`src/rtl/irq_pending_ctrl_pkg.sv`:
```
// Shared constants and FSM encoding for the interrupt pending controller.
// The encoder and the controller both use these widths.
package irq_pending_ctrl_pkg;

   localparam int unsigned      NUM_IRQ  = 8;
   localparam int unsigned      ID_W     = 3;
   localparam logic [NUM_IRQ-1:0] MASK_RST = 8'hFF;

   typedef enum logic {
      IDLE = 1'b0,
      REQ  = 1'b1
   } state_t;

endpackage

```
`src/rtl/irq_pending_ctrl_prio_enc.sv`:
```
// 8-to-3 priority encoder: the highest set input bit wins.
// valid is low when no input bit is set, and out is 0 in that case.
module priority_encoder_8to3
   import irq_pending_ctrl_pkg::*;
(
   input  logic [NUM_IRQ-1:0] in,
   output logic [ID_W-1:0]    out,
   output logic               valid
);

   always_comb begin
      out   = '0;
      valid = |in;
      // Ascending scan: the last hit is the highest index.
      for (int i = 0; i < NUM_IRQ; i++) begin
         if (in[i]) out = i[ID_W-1:0];
      end
   end

endmodule

```
`src/rtl/irq_pending_ctrl.sv`:
```
// Interrupt pending controller: captures request lines into a pending register,
// filters them through a mask and presents one request at a time until acked.
module irq_pending_ctrl
   import irq_pending_ctrl_pkg::*;
#(
   parameter int unsigned EDGE_MODE = 1
)
(
   input  logic               clk,
   input  logic               rst,
   input  logic [NUM_IRQ-1:0] irq_in,
   input  logic               mask_wr,
   input  logic [NUM_IRQ-1:0] mask_data,
   input  logic               irq_ack,
   output logic               irq_req,
   output logic [ID_W-1:0]    irq_id,
   output logic [NUM_IRQ-1:0] pending,
   output logic [NUM_IRQ-1:0] mask,
   output state_t             dbg_state
);

   // Handshake: irq_req/irq_id are held stable from the IDLE->REQ edge until
   // the first edge with irq_ack=1; irq_ack outside REQ has no effect.

   logic [NUM_IRQ-1:0] r_irq_q;
   logic [NUM_IRQ-1:0] r_pending;
   logic [NUM_IRQ-1:0] r_mask;
   logic [ID_W-1:0]    r_irq_id;
   logic               r_irq_req;
   state_t             r_state;
   state_t             w_state_nxt;
   logic               w_load_id;
   logic               w_ack_take;
   logic [NUM_IRQ-1:0] w_set;
   logic [NUM_IRQ-1:0] w_clr;
   logic [NUM_IRQ-1:0] w_eligible;
   logic [ID_W-1:0]    w_enc_idx;
   logic               w_enc_valid;

   generate
      if (EDGE_MODE != 0) begin : g_edge
         assign w_set = irq_in & ~r_irq_q;
      end else begin : g_level
         assign w_set = irq_in;
      end
   endgenerate

   assign w_eligible = r_pending & ~r_mask;
   assign w_ack_take = (r_state == REQ) && irq_ack;
   // Set is OR-ed in after the clear so a same-edge set wins over the ack.
   assign w_clr      = w_ack_take ? (NUM_IRQ'(1) << r_irq_id) : '0;

   priority_encoder_8to3 u_prio_enc (
      .in    (w_eligible),
      .out   (w_enc_idx),
      .valid (w_enc_valid)
   );

   always_ff @(posedge clk or posedge rst) begin
      if (rst) begin
         r_irq_q   <= '0;
         r_pending <= '0;
         r_mask    <= MASK_RST;
      end else begin
         r_irq_q   <= irq_in;
         r_pending <= (r_pending & ~w_clr) | w_set;
         if (mask_wr) r_mask <= mask_data;
      end
   end

   always_ff @(posedge clk or posedge rst) begin
      if (rst) r_state <= IDLE;
      else     r_state <= w_state_nxt;
   end

   always_comb begin
      w_state_nxt = r_state;
      w_load_id   = 1'b0;
      case (r_state)
         IDLE: begin
            if (w_enc_valid) begin
               w_state_nxt = REQ;
               w_load_id   = 1'b1;
            end
         end
         REQ: begin
            if (irq_ack) w_state_nxt = IDLE;
         end
         default: w_state_nxt = IDLE;
      endcase
   end

   always_ff @(posedge clk or posedge rst) begin
      if (rst) begin
         r_irq_id  <= '0;
         r_irq_req <= 1'b0;
      end else begin
         if (w_load_id) r_irq_id <= w_enc_idx;
         r_irq_req <= (w_state_nxt == REQ);
      end
   end

   assign irq_req   = r_irq_req;
   assign irq_id    = r_irq_id;
   assign pending   = r_pending;
   assign mask      = r_mask;
   assign dbg_state = r_state;

endmodule

```
`config.mk`:
```
export PLATFORM = asap7
export DESIGN_NAME = irq_pending_ctrl
export DESIGN_NICKNAME = d
export VERILOG_FILES = /design/src/rtl/irq_pending_ctrl_pkg.sv /design/src/rtl/irq_pending_ctrl_prio_enc.sv /design/src/rtl/irq_pending_ctrl.sv
export SDC_FILE = /design/constraint.sdc
export NUM_CORES = 1
export LEC_CHECK = 0
export BUFFER_PORTS_ARGS = -buffer_cell BUFx2_ASAP7_75t_R
export CAP_MARGIN = 20
export CORE_ASPECT_RATIO = 1.75
export CORE_MARGIN = 1.5
export CORE_UTILIZATION = 37
export CORNER = BC
export DETAILED_ROUTE_END_ITERATION = 10
export GPL_TIMING_DRIVEN = 0
export PLACE_DENSITY = 0.7
export SKIP_LAST_GASP = 1
export SYNTH_ARGS = -nofsm -noshare
export SYNTH_HDL_FRONTEND = slang
export SYNTH_SLANG_ARGS = --single-unit
```
`constraint.sdc`:
```
# times in ps, capacitances in fF
create_clock -name clk -period 180 [get_ports clk]
set_input_delay 18 -clock clk [delete_from_list [all_inputs] [get_ports clk]]
set_output_delay 18 -clock clk [all_outputs]
set_load 3 [all_outputs]
```
`asap7_excerpts/config.mk`:
```
# Excerpt of asap7/config.mk
# A value set with ?= is a default, which the design's own settings replace.
export DONT_USE_CELLS          = *x1p*_ASAP7* *xp*_ASAP7*
export DONT_USE_CELLS          += SDF* ICG*
export IO_PLACER_H             ?= M4
export IO_PLACER_V             ?= M5
export MIN_ROUTING_LAYER       ?= M2
export MIN_CLK_ROUTING_LAYER   ?= M4
export MAX_ROUTING_LAYER       ?= M7
```
`asap7_excerpts/tech.lef`:
```
# Excerpt of asap7/lef/asap7_tech_1x_201209.lef
LAYER M2
  TYPE ROUTING ;
  DIRECTION HORIZONTAL ;
  WIDTH 0.018 ;
  PITCH 0.045 0.036 ;
END M2
LAYER M3
  TYPE ROUTING ;
  DIRECTION VERTICAL ;
  PITCH 0.036 ;
  WIDTH 0.018 ;
END M3
LAYER M4
  TYPE ROUTING ;
  DIRECTION HORIZONTAL ;
  PITCH 0.048 ;
  WIDTH 0.024 ;
END M4
LAYER M5
  TYPE ROUTING ;
  DIRECTION VERTICAL ;
  PITCH 0.048 ;
  WIDTH 0.024 ;
END M5
LAYER M6
  TYPE ROUTING ;
  DIRECTION HORIZONTAL ;
  PITCH 0.064 ;
  WIDTH 0.032 ;
END M6
LAYER M7
  TYPE ROUTING ;
  DIRECTION VERTICAL ;
  PITCH 0.064 ;
  WIDTH 0.032 ;
  TYPE ROUTING ;
  DIRECTION VERTICAL ;
END M7
# Excerpt of asap7/lef/asap7sc7p5t_28_R_1x_220121a.lef
SITE asap7sc7p5t
  CLASS CORE ;
  SIZE 0.054 BY 0.270 ;
END asap7sc7p5t
```
`asap7_excerpts/setRC.tcl`:
```
# Excerpt of asap7/setRC.tcl
# Resistance in kohm and capacitance in fF, per um of wire. Final timing uses extracted values instead.
set_layer_rc -layer M2 -resistance 4.62311E-02 -capacitance 1.84542E-01
set_layer_rc -layer M3 -resistance 3.63251E-02 -capacitance 1.53955E-01
set_layer_rc -layer M4 -resistance 2.03083E-02 -capacitance 1.89434E-01
set_layer_rc -layer M5 -resistance 1.93005E-02 -capacitance 1.71593E-01
set_layer_rc -layer M6 -resistance 1.18619E-02 -capacitance 1.76146E-01
set_layer_rc -layer M7 -resistance 1.25311E-02 -capacitance 1.47030E-01
set_wire_rc -signal -resistance 3.23151E-02 -capacitance 1.73323E-01
set_wire_rc -clock -resistance 5.13971E-02 -capacitance 1.44549E-01
```
`asap7_excerpts/cells.lib`:
```
/* Parts of the Liberty data used for synthesis and timing (excerpt, values as in the source). It
   holds, for a selection of cell families, the type with the most instances after synthesis of the
   first run. Some cells of the worst setup path after synthesis of the first run are included. Some
   of that path's arcs have their delay table, with only the index points near the path's slews and
   loads. Of an arc's conditions, only those that set its delay on the path are kept. The other
   tables are samples, cut to their first index points. Units and nominal conditions, the same in
   each file, are given once. Other cells, attributes and tables are omitted. */
/* asap7/lib/NLDM/asap7sc7p5t_AO_RVT_FF_nldm_211120.lib.gz */
library (asap7sc7p5t_AO_RVT_FF_nldm_211120) {
  delay_model : table_lookup;
  capacitive_load_unit (1,ff);
  leakage_power_unit : "1pW";
  time_unit : "1ps";
  voltage_unit : "1V";
  nom_temperature : 0;
  nom_voltage : 0.77;
  operating_conditions (PVT_0P77V_0C) {
    process : 1;
    temperature : 0;
    voltage : 0.77;
  }
  lu_table_template (delay_template_7x7_x1) {
    variable_1 : input_net_transition;
    variable_2 : total_output_net_capacitance;
  }
  cell (AO22x1_ASAP7_75t_R) {
    area : 0.13122;
    leakage_power () {
      value : 71.8776;
    }
    pin (Y) {
      direction : output;
      function : "(A1 * A2) + (B1 * B2)";
    }
    pin (A1) {
      direction : input;
      capacitance : 0.415121;
    }
    pin (A2) {
      direction : input;
      capacitance : 0.451093;
    }
    pin (B1) {
      direction : input;
      capacitance : 0.439486;
    }
    pin (B2) {
      direction : input;
      capacitance : 0.466129;
    }
  }
  cell (AO22x2_ASAP7_75t_R) {
    area : 0.1458;
    pin (Y) {
      direction : output;
      function : "(A1 * A2) + (B1 * B2)";
      timing () {
        related_pin : "B1";
        timing_sense : positive_unate;
        timing_type : combinational;
        when : "(!A1 * A2 * B2)";
        cell_fall (delay_template_7x7_x1) {
          index_1 ("10, 20, 40");
          index_2 ("1.44, 2.88");
          values ( \
            "20.2553, 22.7792", \
            "23.4499, 25.9572", \
            "28.9483, 31.5174" \
          );
        }
      }
    }
    pin (A1) {
      direction : input;
      capacitance : 0.572704;
    }
    pin (A2) {
      direction : input;
      capacitance : 0.622443;
    }
    pin (B1) {
      direction : input;
      capacitance : 0.609381;
    }
    pin (B2) {
      direction : input;
      capacitance : 0.648766;
    }
  }
}
/* asap7/lib/NLDM/asap7sc7p5t_INVBUF_RVT_FF_nldm_220122.lib.gz */
library (asap7sc7p5t_INVBUF_RVT_FF_nldm_211120) {
  cell (INVx1_ASAP7_75t_R) {
    area : 0.04374;
    leakage_power () {
      value : 32.6162;
    }
    pin (Y) {
      direction : output;
      function : "!A";
    }
    pin (A) {
      direction : input;
      capacitance : 0.683716;
    }
  }
}
/* asap7/lib/NLDM/asap7sc7p5t_OA_RVT_FF_nldm_211120.lib.gz */
library (asap7sc7p5t_OA_RVT_FF_nldm_211120) {
  lu_table_template (delay_template_7x7_x1) {
    variable_1 : input_net_transition;
    variable_2 : total_output_net_capacitance;
  }
  cell (OA21x2_ASAP7_75t_R) {
    area : 0.10206;
    leakage_power () {
      value : 118.393;
    }
    pin (Y) {
      direction : output;
      function : "(A1 * B) + (A2 * B)";
      timing () {
        related_pin : "A1";
        timing_sense : positive_unate;
        timing_type : combinational;
        cell_rise (delay_template_7x7_x1) {
          index_1 ("10, 20");
          index_2 ("1.44, 2.88");
          values ( \
            "17.2546, 19.8084", \
            "20.0816, 22.6091" \
          );
        }
      }
    }
    pin (A1) {
      direction : input;
      capacitance : 0.618357;
    }
    pin (A2) {
      direction : input;
      capacitance : 0.64849;
    }
    pin (B) {
      direction : input;
      capacitance : 0.636321;
    }
  }
}
/* asap7/lib/NLDM/asap7sc7p5t_SIMPLE_RVT_FF_nldm_211120.lib.gz */
library (asap7sc7p5t_SIMPLE_RVT_FF_nldm_250407) {
  lu_table_template (delay_template_7x7) {
    variable_1 : input_net_transition;
    variable_2 : total_output_net_capacitance;
  }
  cell (NAND2x1_ASAP7_75t_R) {
    area : 0.08748;
    cell_leakage_power : 73.0228;
    leakage_power () {
      value : 73.0228;
    }
    pin (Y) {
      direction : output;
      function : "(!A) + (!B)";
    }
    pin (A) {
      direction : input;
      capacitance : 1.07898;
    }
    pin (B) {
      direction : input;
      capacitance : 1.08055;
    }
  }
  cell (NAND2x2_ASAP7_75t_R) {
    area : 0.1458;
    pin (Y) {
      direction : output;
      function : "(!A) + (!B)";
      timing () {
        related_pin : "B";
        timing_sense : negative_unate;
        timing_type : combinational;
        cell_rise (delay_template_7x7) {
          index_1 ("10, 20");
          index_2 ("1.44, 2.88");
          values ( \
            "7.92297, 10.0419", \
            "10.1703, 12.9648" \
          );
        }
      }
    }
    pin (A) {
      direction : input;
      capacitance : 2.09909;
    }
    pin (B) {
      direction : input;
      capacitance : 2.22176;
    }
  }
}
/* asap7/lib/NLDM/asap7sc7p5t_SEQ_RVT_FF_nldm_220123.lib */
library (asap7sc7p5t_SEQ_RVT_FF_nldm_220123) {
  lu_table_template (delay_template_7x7) {
    variable_1 : input_net_transition;
    variable_2 : total_output_net_capacitance;
  }
  power_lut_template (passive_power_template_7x1) {
    variable_1 : input_transition_time;
  }
  cell (DFFASRHQNx1_ASAP7_75t_R) {
    area : 0.37908;
    leakage_power () {
      value : 190.671;
    }
    pin (QN) {
      direction : output;
      function : "IQN";
      timing () {
        related_pin : "CLK";
        timing_sense : non_unate;
        timing_type : rising_edge;
        cell_rise (delay_template_7x7) {
          index_1 ("5, 10");
          index_2 ("2.88, 5.76");
          values ( \
            "46.3054, 55.9834", \
            "47.8334, 57.5094" \
          );
        }
      }
    }
    pin (CLK) {
      direction : input;
      capacitance : 0.503152;
      internal_power () {
        when : "(!D * !RESETN * !SETN * !QN)";
        rise_power (passive_power_template_7x1) {
          index_1 ("5, 10, 20");
          values ( \
            "0.3345, 0.32966, 0.324972" \
          );
        }
      }
    }
    pin (D) {
      direction : input;
      capacitance : 0.623429;
    }
    pin (RESETN) {
      direction : input;
      capacitance : 0.802909;
    }
    pin (SETN) {
      direction : input;
      capacitance : 1.16446;
    }
    ff (IQN,IQNN) {
      clear : "!SETN";
      clocked_on : "CLK";
      next_state : "!D";
      preset : "!RESETN";
    }
  }
}
```
# Word-level counts from Yosys, hierarchy flattened
# Cells that the tools add are included.
word_totals:
  elab_cells: 28
  ramBits: 0
  output_inout_bits: 21
  register_bits: 28
  romBits: 0
  in_bits: 20
  memories: 0
  latch_bits: 0
classes:
  magnitude_cmp: 0
  mux: 12
  div: 0
  bitwise: 8
  n_addsub: 0
  n_eq_ne: 0
  n_mul: 0
  shift: 1
  reduce_logical: 2
ops:
  columns: ["cell", "count"]
  rows:
  - ["$and A8 B8 Y8", 3]
  - ["$not A8 Y8", 3]
  - ["$mux W3", 4]
  - ["$mux W8", 1]
  - ["$or A8 B8 Y8", 1]
  - ["$reduce_or A8 Y1", 1]
  - ["$shl A1 B3 Y8 const A", 1]
  - ["$mux W1", 4]
  - ["$mux W2", 2]
  - ["$pmux W1 S2", 1]
  - ["$logic_and A1 B1 Y1", 1]
  - ["$not A1 Y1", 1]

# Longest topological paths before layout
# Gate-level depths: netlist of the first run.
depth:
  word_depth: 9
  mapped_depth: 5
  depth_no_buf: 5

# Hierarchy
# From an unflattened synthesis of the first run, not the netlist that was laid out.
unflattened:
  cells_unflattened: 122
  hier_area_um2: 18.546
by_module_without_submodules:
  columns: ["module", "instances", "area_per_inst_um2", "cells_per_inst", "seq_area_each_um2"]
  rows:
  - ["irq_pending_ctrl", 1, 17.627, 112, 10.614]
  - ["priority_encoder_8to3", 1, 0.919, 10, 0.000]

# Worst setup path after synthesis of the first run
# Ideal clock, no wire load.
synth_path:
  kind: "register -> register"
  startpoint: "register r_pending[6] (netlist: pending[6])"
  endpoint: "register r_irq_id[0] (netlist: irq_id[0])"
  required_time_ps: 165.4
  path_buffers: 0
  stages_incl_launch_ff: 6
  setup_time_ps: 14.6
  t_arrival_ps: 143.6
  period_less_slack_ps: 158.3
  setup_slack_ps: 21.7
  path_cell_list: "DFFASRHQNx1 -> INVx4 -> AO22x2 -> OR4x2 -> NAND2x2 -> OA21x2"
synth_between:
  elab_chain_len: 4
  word_cells_on_any_way: 6
  cone_classes: "mux (4); bitwise (1); reduce/logical (1)"
synth_lines:
  columns: ["item", "line_no", "rtl"]
  rows:
  - ["from (decl)", "irq_pending_ctrl.sv:26", "logic [NUM_IRQ-1:0] r_pending;"]
  - ["from (signal assigned)", "irq_pending_ctrl.sv:66", "r_pending <= (r_pending & ~w_clr) | w_set;"]
  - ["$and A8 B8 Y8 *", "irq_pending_ctrl.sv:48", "assign w_eligible = r_pending & ~r_mask;"]
  - ["$reduce_or A8 Y1", "irq_pending_ctrl_prio_enc.sv:13", "valid = |in;"]
  - ["$mux W1", "irq_pending_ctrl.sv:81", "if (w_enc_valid) begin"]
  - ["$mux W1", "irq_pending_ctrl.sv:79", "case (r_state)"]
  - ["to (signal assigned)", "irq_pending_ctrl.sv:98", "if (w_load_id) r_irq_id <= w_enc_idx;"]
  - ["to (decl)", "irq_pending_ctrl.sv:28", "logic [ID_W-1:0] r_irq_id;"]
# Mark *: on every way between the ends. The rest lies on a longest branch, timed or not.
# A chain may end at the register's enable or synchronous reset.

# Worst setup path after layout of the first run
layout_path:
  startpoint: "register r_irq_req (netlist: irq_req)"
  endpoint: "output irq_req"
layout_rtl:
  columns: ["item", "line_no", "rtl"]
  rows:
  - ["from (decl)", "irq_pending_ctrl.sv:29", "logic r_irq_req;"]
  - ["from (signal assigned)", "irq_pending_ctrl.sv:99", "r_irq_req <= (w_state_nxt == REQ);"]
  - ["to (decl)", "irq_pending_ctrl.sv:15", "output logic irq_req,"]
# No word-level cell between the ends.

# The excerpt's cells in the synthesized netlist of the first run
synth_cells_by_type:
  columns: ["cell", "count", "total_area_um2"]
  rows:
  - ["DFFASRHQNx1", 28, 10.614]
  - ["INVx1", 23, 1.006]
  - ["OA21x2", 12, 1.225]
  - ["NAND2x1", 9, 0.787]
  - ["AO22x1", 8, 1.050]
  - ["AO22x2", 3, 0.437]
  - ["NAND2x2", 1, 0.146]
  - ["other types (15)", 34, 3.120]
  - ["all cells", 118, 18.385]

# Cell delays on the worst setup path before layout of the first run
# Ideal clock, no wire load.
synth_path_start:
  kind: "register -> register"
  launch_clk_at_ps: 0.0
synth_path_arcs:
  columns: ["cell", "pins", "edge_in_out", "input_transition_ps", "fanout", "load_cap_fF", "arc_delay_ps", "t_out_ps"]
  rows:
  - ["DFFASRHQNx1", "CLK -> QN", "rise -> rise", 0.0, 2, 3.16, 45.7, 45.7]
  - ["INVx4", "A -> Y", "rise -> fall", 29.0, 4, 5.17, 10.5, 56.3]
  - ["AO22x2", "B1 -> Y", "fall -> fall", 13.0, 3, 1.91, 22.0, 78.3]
  - ["OR4x2", "D -> Y", "fall -> fall", 9.7, 3, 3.49, 36.7, 115.0]
  - ["NAND2x2", "B -> Y", "fall -> rise", 17.5, 3, 2.60, 11.7, 126.8]
  - ["OA21x2", "A1 -> Y", "rise -> rise", 13.8, 1, 0.62, 16.9, 143.6]
synth_path_end:
  t_arrival_ps: 143.6
  required_time_ps: 165.4
  setup_slack_ps: 21.7

==> flow_summary.yaml, run 1 <==
worst_hold_path:
  hold_path.class: "in2reg"
synth:
  yosysTopAreaCellShare_pct: 57.73
  synth_top_cell_by_area: "DFFASRHQNx1"
  syn_avg_cell_area_um2: 0.1558
  synth_warnings: 1
  async_flop_share_pct: 100.0
  netlist-cell-type-count: 22
  synthFlopType: "DFFASRHQNx1"
  synth_area_leaders: "DFFASRHQNx1 (58%), OA21x2 (6.7%), AO22x1 (5.7%), INVx1 (5.5%), NAND2x1 (4.3%)"
  yosysSeqAreaShare_pct: 57.73
  ys_ff_latch: 28
  netlist_instances: 118
  synthesis.area_um2: 18.39
cells_and_area:
  drive_gt1_share_pct: 46.98
  nets: 237
  area_growth_syn_to_layout_pct: 44.97
  utilization_pct: 54.86
  diodes: 0
critical_path:
  required_ps: 162
  crit_arrival_ps: 150
  criticalPathCategory: "reg2out"
  cp-start-kind: "flop"
  max_stage_delay_ps: 54
  critPathMostFrequentCell: "BUFx2"
  path_cells: "BUFx6f > INVx1 > BUFx2 > BUFx2"
  crit_slowest_cell: "DFFASRHQNx1"
  end_kind: "output port"
  crit_fanout: 10
die:
  die_area_um2: 102.6
  io_pins: 41
  rows: 34
  initial_core_util_pct: 37.84
  core-area_um2: 48.58
  die_width_um: 8.328
  chipHeight_um: 12.32
power_and_ir_drop:
  p_leak_uw: 0.01180
  irDropWorstVdd_v: 0.01119
  total_power_uw: 763.3
  cellPowerDensity_nw_per_um2: 28640
clock_network:
  clk_path_buf_depth: 2
  cts.sinks: 28
  clk_pin_slew_ps: 32
  post-cts-setup-buffers: 0
  cts_buffers: 3
  htreeDepth: 1
  cts_tree: "done"
  clk_latency_ps: 37
  root_buffer: "BUFx2"
global_route:
  grt_use_total_pct: 4.756
  grt_pass1_vias: 1366
  grt_max_degree: 29
  grt_pass1_wl_um: 630
  grt_overflow: 0
drt:
  finalWirelength_um: 391
  dr.first_iter.drc_count: 26
  drt_first_pass_iters: 3
  drc: 0
  wl_per_cell_um: 1.382
  route.antenna.remaining_nets: 0
  num_vias: 1389
  routed_via_density: 4.908
sta:
  setup_viol: 0
  skew_ps: 3.661
  finalMaxSlewViolations: 0
  hold_viol: 0
  worst_pin_slew_ps: 184.4
  rsz0062_at_grt: "false"
  maxSlewHeadroom_pct: 42.39
  period_share_pct: 93.43
  max_freq_mhz: 5946
  min_period_ps: 168.2
  tns_ps: 0
run_status:
  status: "finished, final reports clean"
run:
  cap_violations: 0
placed_design:
  dp_hpwl_um: 315.1
  io_buffers: 39
  gp_congestion: 0.5096
[synthesized netlist by cell type, types with 2 or more instances]
cell	number
AO21x1	6
AO22x1	8
AO22x2	3
BUFx2	3
DFFASRHQNx1	28
INVx1	23
INVx2	6
NAND2x1	9
OA211x2	2
OA21x2	12
OAI21x1	2
OR3x1	4
OR5x1	3
[cell usage in the layout (no fill, tap or decap)]
| master | synthesis | routed |
|---|---|---|
| BUFx2 | 3 | 73 |
| DFFASRHQNx1 | 28 | 28 |
| OA211x2 | 2 | 2 |
| INVx3 | 1 | 1 |
| INVx4 | 1 | 1 |
| AO22x2 | 3 | 3 |
| AOI22x1 | 1 | 1 |
| OA21x2 | 12 | 12 |
| INVx2 | 6 | 6 |
| TIEHIx1 | 1 | 28 |
| INVx1 | 23 | 23 |
| OR4x2 | 1 | 1 |
| NAND2x2 | 1 | 1 |
| AO21x1 | 6 | 6 |
| OR5x1 | 3 | 3 |
| OR3x1 | 4 | 4 |
| BUFx6f | 1 | 1 |
| AO22x1 | 8 | 8 |
| AO221x1 | 1 | 1 |
| OAI21x1 | 2 | 2 |
| NAND2x1 | 9 | 9 |
| OR4x1 | 1 | 1 |
[registers in the layout, summed over array words and instances, names as in the netlist]
name	count
r_irq_q	8
pending	8
irq_id	3
mask	8
irq_req	1
[timing repair]
| action | in CTS | in global routing |
|---|---|---|
| gates resized for setup | 0 | 0 |
| setup endpoints to repair | 0 | 0 |
| hold buffers | 26 | 2 |
| hold endpoints to repair | 25 | 2 |
[power by group]
part,total [uW],switching (uW),internal (uW)
sequential,322,42.0,280
combinational,353,190,163
clock,87.8,64.7,23.0
total,763,297,467
[per-stage QoR]
stage / worst slack (ps) / hold slack (ps) / cells / cell area [um^2]
6_report: 11.82 / 1.033 / 283 / 26.65
5_1_grt: 5.427 / 0.04512 / 283 / 26.65
4_1_cts: 10.94 / 0.7189 / 281 / 26.51
3_5_place_dp: 20.30 / 19.92 / 252 / 24.39
3_3_place_gp: 20.67 / 19.85 / 252 / 24.39
2_1_floorplan: 21.71 / 8.028 / 145 / 19.57
[cells by family after synthesis]
kind of cell	Yosys count	share of synthesized area, %
buffers and inverters	35	10.23
and+or+nand+nor	19	10.07
other	1	0.2379
AOI/OAI and AO/OA	35	21.73
DFF	28	57.73
[final timing paths]
path,to,slack (ps),cells past startpoint,start
max,irq_req,12,4,irq_req$_DFF_PP0_
min,r_irq_q[0]$_DFF_PP0_,1,3,irq_in[0]
max reg2reg,irq_id[0]$_DFFE_PP0P_,18,5,pending[6]$_DFF_PP0_
min reg2reg,pending[1]$_DFF_PP0_,41,1,r_irq_q[1]$_DFF_PP0_
max in group asynchronous,mask[5]$_DFFE_PP1P_,93,2,rst
min in group asynchronous,pending[1]$_DFF_PP0_,22,2,rst
[layout make-up]
class | instances | area, um^2
fillers | 283 | 21.93
flip-flops and latches | 28 | 10.61
multi-input cells | 54 | 5.847
repair buffers | 67 | 4.884
well taps | 68 | 1.983
inverters | 31 | 1.516
tie cells | 28 | 1.225
plain buffers | 4 | 0.3645
clock buffers | 3 | 0.2187
[layer usage]
metal  global-route usage (%)  vias to the layer above  wire [um]
M5                      2.448                        0         25
M6                          0                        0          0
M3                      10.97                       63        222
M7                          0                        -          0
M4                      1.010                       25         24
M1                          -                      552          -
M2                      8.465                      749        118
[critical path: cells and delay by family (launching register included)]
kind / cells / cell delay, ps
buffers and inverters: 4 / 59
DFF: 1 / 54
No activity file was read; power rests on OpenSTA's default activity.
==> inputs of run 2 (changes only) <==
- ABC_AREA: default -> 1
- CAP_MARGIN: 20 -> default
==> flow_summary.yaml, run 2 <==
drt:
  wl_m2_um: 122
  drc: 0
  routed_via_density: 4.729
  num_vias: 1395
  m4WireLength_um: 26
  finalWirelength_um: 383
  drt_first_pass_iters: 2
  route.antenna.remaining_nets: 0
  m3_length_um: 211
  wl_per_cell_um: 1.298
  dr.first_iter.drc_count: 43
sta:
  rsz0062_at_grt: "false"
  finalMaxSlewViolations: 0
  hold_viol: 0
  min_period_ps: 160.6
  setup_viol: 0
  period_share_pct: 89.23
  maxSlewHeadroom_pct: 41.93
  worst_pin_slew_ps: 185.8
  max_freq_mhz: 6226
  skew_ps: 3.895
  tns_ps: 0
run_status:
  status: "finished, final reports clean"
die:
  io_pins: 41
  die_area_um2: 104.9
  die_width_um: 8.412
  chipHeight_um: 12.47
  initial_core_util_pct: 38.27
  core-area_um2: 49.57
  rows: 34
critical_path:
  crit_fanout: 4
  end_kind: "output port"
  criticalPathCategory: "reg2out"
  crit_arrival_ps: 143
  required_ps: 162
  cp-start-kind: "flop"
synth:
  async_flop_share_pct: 100.0
  synth_commonest_cells: "DFFASRHQNx1 (28), AO21x1 (17), INVx1 (13), NOR2x1 (12)"
  netlist-cell-type-count: 19
  synth_comb_area_leader: "compound AO/OA/AOI/OAI gates"
  synth_top_cell_by_area: "DFFASRHQNx1"
  yosysTopAreaCellShare_pct: 55.96
  yosysSeqAreaShare_pct: 55.96
  synthFlopType: "DFFASRHQNx1"
  synth_area_leaders: "DFFASRHQNx1 (56%), AO21x1 (7.8%), NOR2x2 (6.9%), AOI21x1 (5.5%), NOR2x1 (5.5%)"
  synth.most_common_cell: "DFFASRHQNx1"
  syn_avg_cell_area_um2: 0.1581
  netlist_instances: 120
  synth-simple-area-share_pct: 17.37
  synth_compound_area_share_pct: 18.45
  synth_fa_ha_area_share_pct: 0
  synthesis.area_um2: 18.97
  ys_ff_latch: 28
  synth_xor_area_share_pct: 0
  synth_warnings: 1
clock_network:
  clk_latency_ps: 38
  cts_tree: "done"
  root_buffer: "BUFx2"
  clk_path_buf_depth: 2
  htreeDepth: 1
  post-cts-setup-buffers: 0
  cts_buffers: 3
  cts_resized: 0
  clk_pin_slew_ps: 32
  cts.sinks: 28
worst_hold_path:
  hold_path.class: "in2reg"
cells_and_area:
  fin_area_um2: 28.07
  area_growth_syn_to_layout_pct: 47.96
  regArea_um2: 10.61
  diodes: 0
  nets: 248
  multi_input_area_um2: 6.794
  drive_gt1_share_pct: 46.70
  layout_common_cells: "BUFx2 (82), DFFASRHQNx1 (28), TIEHIx1 (28)"
  final_common_cell: "BUFx2"
  fill_cells: 301
placed_design:
  dpl_cell_area_um2: 24.98
  io_buffers: 39
  dp_hpwl_um: 315
  gp_congestion: 0.5458
global_route:
  grt_max_degree: 29
  grt_pass1_wl_um: 634
  grt_overflow: 0
  grt_pass1_vias: 1378
  grt_use_total_pct: 4.758
power_and_ir_drop:
  sw_frac_of_total_pct: 42.47
  netSwitchingPower_uw: 371.7
  irDropWorstVdd_v: 0.01272
  p_clk_share_pct: 13.0
  cellPowerDensity_nw_per_um2: 31190
  p_int_uw: 503.6
  p_leak_uw: 0.01284
  seq_power_share_pct: 40.7
  pwr-share-comb_pct: 46.3
run:
  cap_violations: 0
## run 2: changes by cell type in the layout (fill, tap and decap cells not counted), sizes merged, moves of 3 or more
cell,delta
OA21,-11
AO21,+11
NOR2,+21
NAND2,-4
OR3,-4
AO22,-10
BUF,+9
AOI21,+9
OR5,-3
INV,-8
OAI21,+3
## run 2: routing by layer
layer / up-vias / GRT usage [%] / part of all wire [%]
M7: - / 0 / 0
M6: 0 / 0 / 0
M5: 0 / 1.998 / 5.7
M4: 25 / 1.599 / 6.8
M3: 61 / 10.84 / 55
M2: 753 / 8.452 / 32
M1: 556 / - / -
## run 2: cell type report
cell class / instances / share of cell area, %
Tie cell: 28 / 4.364
Sequential cell: 28 / 37.82
Clock buffer: 4 / 1.403
Tap cell: 68 / 7.065
Timing Repair Buffer: 76 / 19.74
Multi-Input combinational cell: 65 / 24.21
Inverter: 23 / 4.623
Buffer: 3 / 0.7792
## run 2: kinds of logic after synthesis
group                  count (synthesis)
buffers and inverters                 26
AOI/OAI and AO/OA                     34
other                                  1
and+or+nand+nor                       31
DFF                                   28
## run 2: power groups by stage
stage	clock network [uW]	registers [uW]	logic [uW]
2_1_floorplan	0	355	298
4_1_cts	118	356	409
3_3_place_gp	0	362	390
3_5_place_dp	0	363	392
6_report	114	356	406
5_1_grt	121	361	429
## run 2: path summary, 6_finish.rpt
path	start	endpoint	slack, ps	cells after the start
worst max-delay path	irq_req$_DFF_PP0_	irq_req	19	3
worst min-delay path	irq_in[3]	r_irq_q[3]$_DFF_PP0_	1	3
worst max register to register	mask[4]$_DFFE_PP1P_	irq_id[0]$_DFFE_PP0P_	21	7
worst min register to register	r_irq_q[1]$_DFF_PP0_	pending[1]$_DFF_PP0_	42	1
max in group asynchronous	rst	mask[5]$_DFFE_PP1P_	92	2
min in group asynchronous	rst	pending[3]$_DFF_PP0_	21	2
## run 2: repair_timing
action,CTS,global route
hold buffers,34,3
hold endpoints to repair,25,3
endpoints found under the setup margin,0,0
## run 2: worst max-delay path, cell delays in order, from the launching register on
cell and delay [ps]:
DFFASRHQNx1 60, INVx2 14, BUFx2 15, BUFx2 16
## run 2: stage by stage
stage	total power (uW)	setup WS, ps	utilization, %	hold slack (ps)	instances
after floorplan	653.4	29.92	-	8.028	147
after global placement	752.7	26.69	50.38	19.88	254
after detailed placement	755.7	26.34	50.38	19.94	254
after CTS	883.2	17.50	56.18	0.006505	292
after global routing	911.2	13.49	56.62	0.01823	295
final	875.3	19.38	56.62	1.003	295
==> inputs of run 3 (changes only) <==
- CELL_PAD_IN_SITES_DETAIL_PLACEMENT: default -> 1
- CELL_PAD_IN_SITES_GLOBAL_PLACEMENT: default -> 2
- CORE_UTILIZATION: 37 -> 34
- PLACE_DENSITY: 0.7 -> 0.88
==> flow_summary.yaml, run 3 (synthesis results as in run 2) <==
run_status:
  status: "finished, final reports clean"
global_route:
  grt_use_total_pct: 4.983
  grt_overflow: 0
  busiest_layer: "M3"
  grt_pass1_vias: 1487
  use_m4_pct: 1.116
  m3_usage_pct: 11.77
  grt_pass1_wl_um: 711
  grt_max_degree: 29
  grtUsagem2_pct: 8.350
placed_design:
  placed_cells: 258
  dp_hpwl_um: 355.1
  io_buffers: 39
  gp_congestion: 0.5099
drt:
  drt_first_pass_iters: 2
  routed_via_density: 4.674
  dr.first_iter.drc_count: 41
  num_vias: 1407
  finalWirelength_um: 449
  route.antenna.remaining_nets: 0
  drc: 0
  wl_per_cell_um: 1.492
die:
  die_area_um2: 111.4
  io_pins: 41
  chipHeight_um: 12.88
  rows: 36
  die_width_um: 8.646
  core-area_um2: 54.59
  initial_core_util_pct: 34.75
worst_hold_path:
  hold_path.class: "in2reg"
  min_from: "irq_in[4]"
  hold_depth: 3
sta:
  rsz0062_at_grt: "false"
  hold_viol: 0
  setup_viol: 0
  max_freq_mhz: 6145
  maxSlewHeadroom_pct: 41.20
  finalMaxSlewViolations: 0
  period_share_pct: 90.40
  worst_pin_slew_ps: 188.2
  min_period_ps: 162.7
  tns_ps: 0
  skew_ps: 4.473
clock_network:
  clk_pin_slew_ps: 33
  root_buffer: "BUFx2"
  post-cts-setup-buffers: 0
  cts.sinks: 28
  cts_buffers: 3
  clk_latency_ps: 38
  clk_path_buf_depth: 2
  htreeDepth: 1
  cts_tree: "done"
  cts_resized: 0
cells_and_area:
  diodes: 0
  fin_cells: 301
  drive_gt1_share_pct: 47.16
  final_common_cell: "BUFx2"
  area_growth_syn_to_layout_pct: 48.81
  layout_common_cells: "BUFx2 (85), DFFASRHQNx1 (28), TIEHIx1 (28)"
  fill_cells: 422
  regArea_um2: 10.61
  nets: 251
  multi_input_area_um2: 6.794
power_and_ir_drop:
  irDropWorstVdd_v: 0.01148
  cellPowerDensity_nw_per_um2: 30390
  p_leak_uw: 0.01282
critical_path:
  end_kind: "flop"
  crit_arrival_ps: 186
  cp-start-kind: "flop"
  timing.rr.start: "mask[4]$_DFFE_PP1P_"
  criticalPathCategory: "reg2reg"
  rrSetupSlack_ps: 17
  crit_fanout: 6
  r2r_cells: 7
  required_ps: 204
  startpoint: "mask[4]$_DFFE_PP1P_"
run:
  cap_violations: 0
## run 3: repair_timing
item / in CTS / in global routing
hold buffers: 26 / 14
setup endpoints to repair: 0 / 0
endpoints found under the hold margin: 25 / 18
## run 3: final timing paths
check | to
setup / recovery | irq_id[0]$_DFFE_PP0P_
hold / removal | r_irq_q[4]$_DFF_PP0_
setup reg to reg | irq_id[0]$_DFFE_PP0P_
hold reg to reg | pending[1]$_DFF_PP0_
max in group asynchronous | mask[0]$_DFFE_PP1P_
min in group asynchronous | r_irq_q[3]$_DFF_PP0_
## run 3: routing by layer
layer	vias up	routed length [um]
M7	-	0
M6	0	0
M5	0	25
M4	25	23
M3	52	261
M2	769	138
M1	561	-
## run 3: through the flow
step	instance area (um^2)	total power [uW]	hold WS (ps)	util, %	setup slack (ps)
CTS	27.21	858.3	0.0006176	49.84	16.93
finish	28.23	857.7	1.212	51.71	17.27
floorplan	20.15	653.4	8.028	-	29.92
global placement	25.09	754.2	19.97	45.97	27.35
global route	28.23	893.0	0.6096	51.71	12.03
detailed placement	25.09	760.8	20.07	45.97	25.18
## run 3: cell type report
type / instances / share of cell area (%)
multi-input combinational: 65 / 24.07
clock buffer: 3 / 0.7748
sequential: 28 / 37.60
buffer: 3 / 0.7748
inverter: 23 / 4.597
tap: 72 / 7.438
tie: 28 / 4.339
timing repair buffer: 79 / 20.40
## run 3: where the power goes
part           switching, uW  internal (uW)
combinational            237            174
sequential              73.7            283
clock                   66.8           23.0
## run 3: critical path: stages, from the launching register on
cell	delay (ps)
DFFASRHQNx1	60
INVx4	11
NOR2x2	11
NOR2x2	10
NAND2x2	7
OAI21x1	26
NAND2x1	13
OAI21x1	7
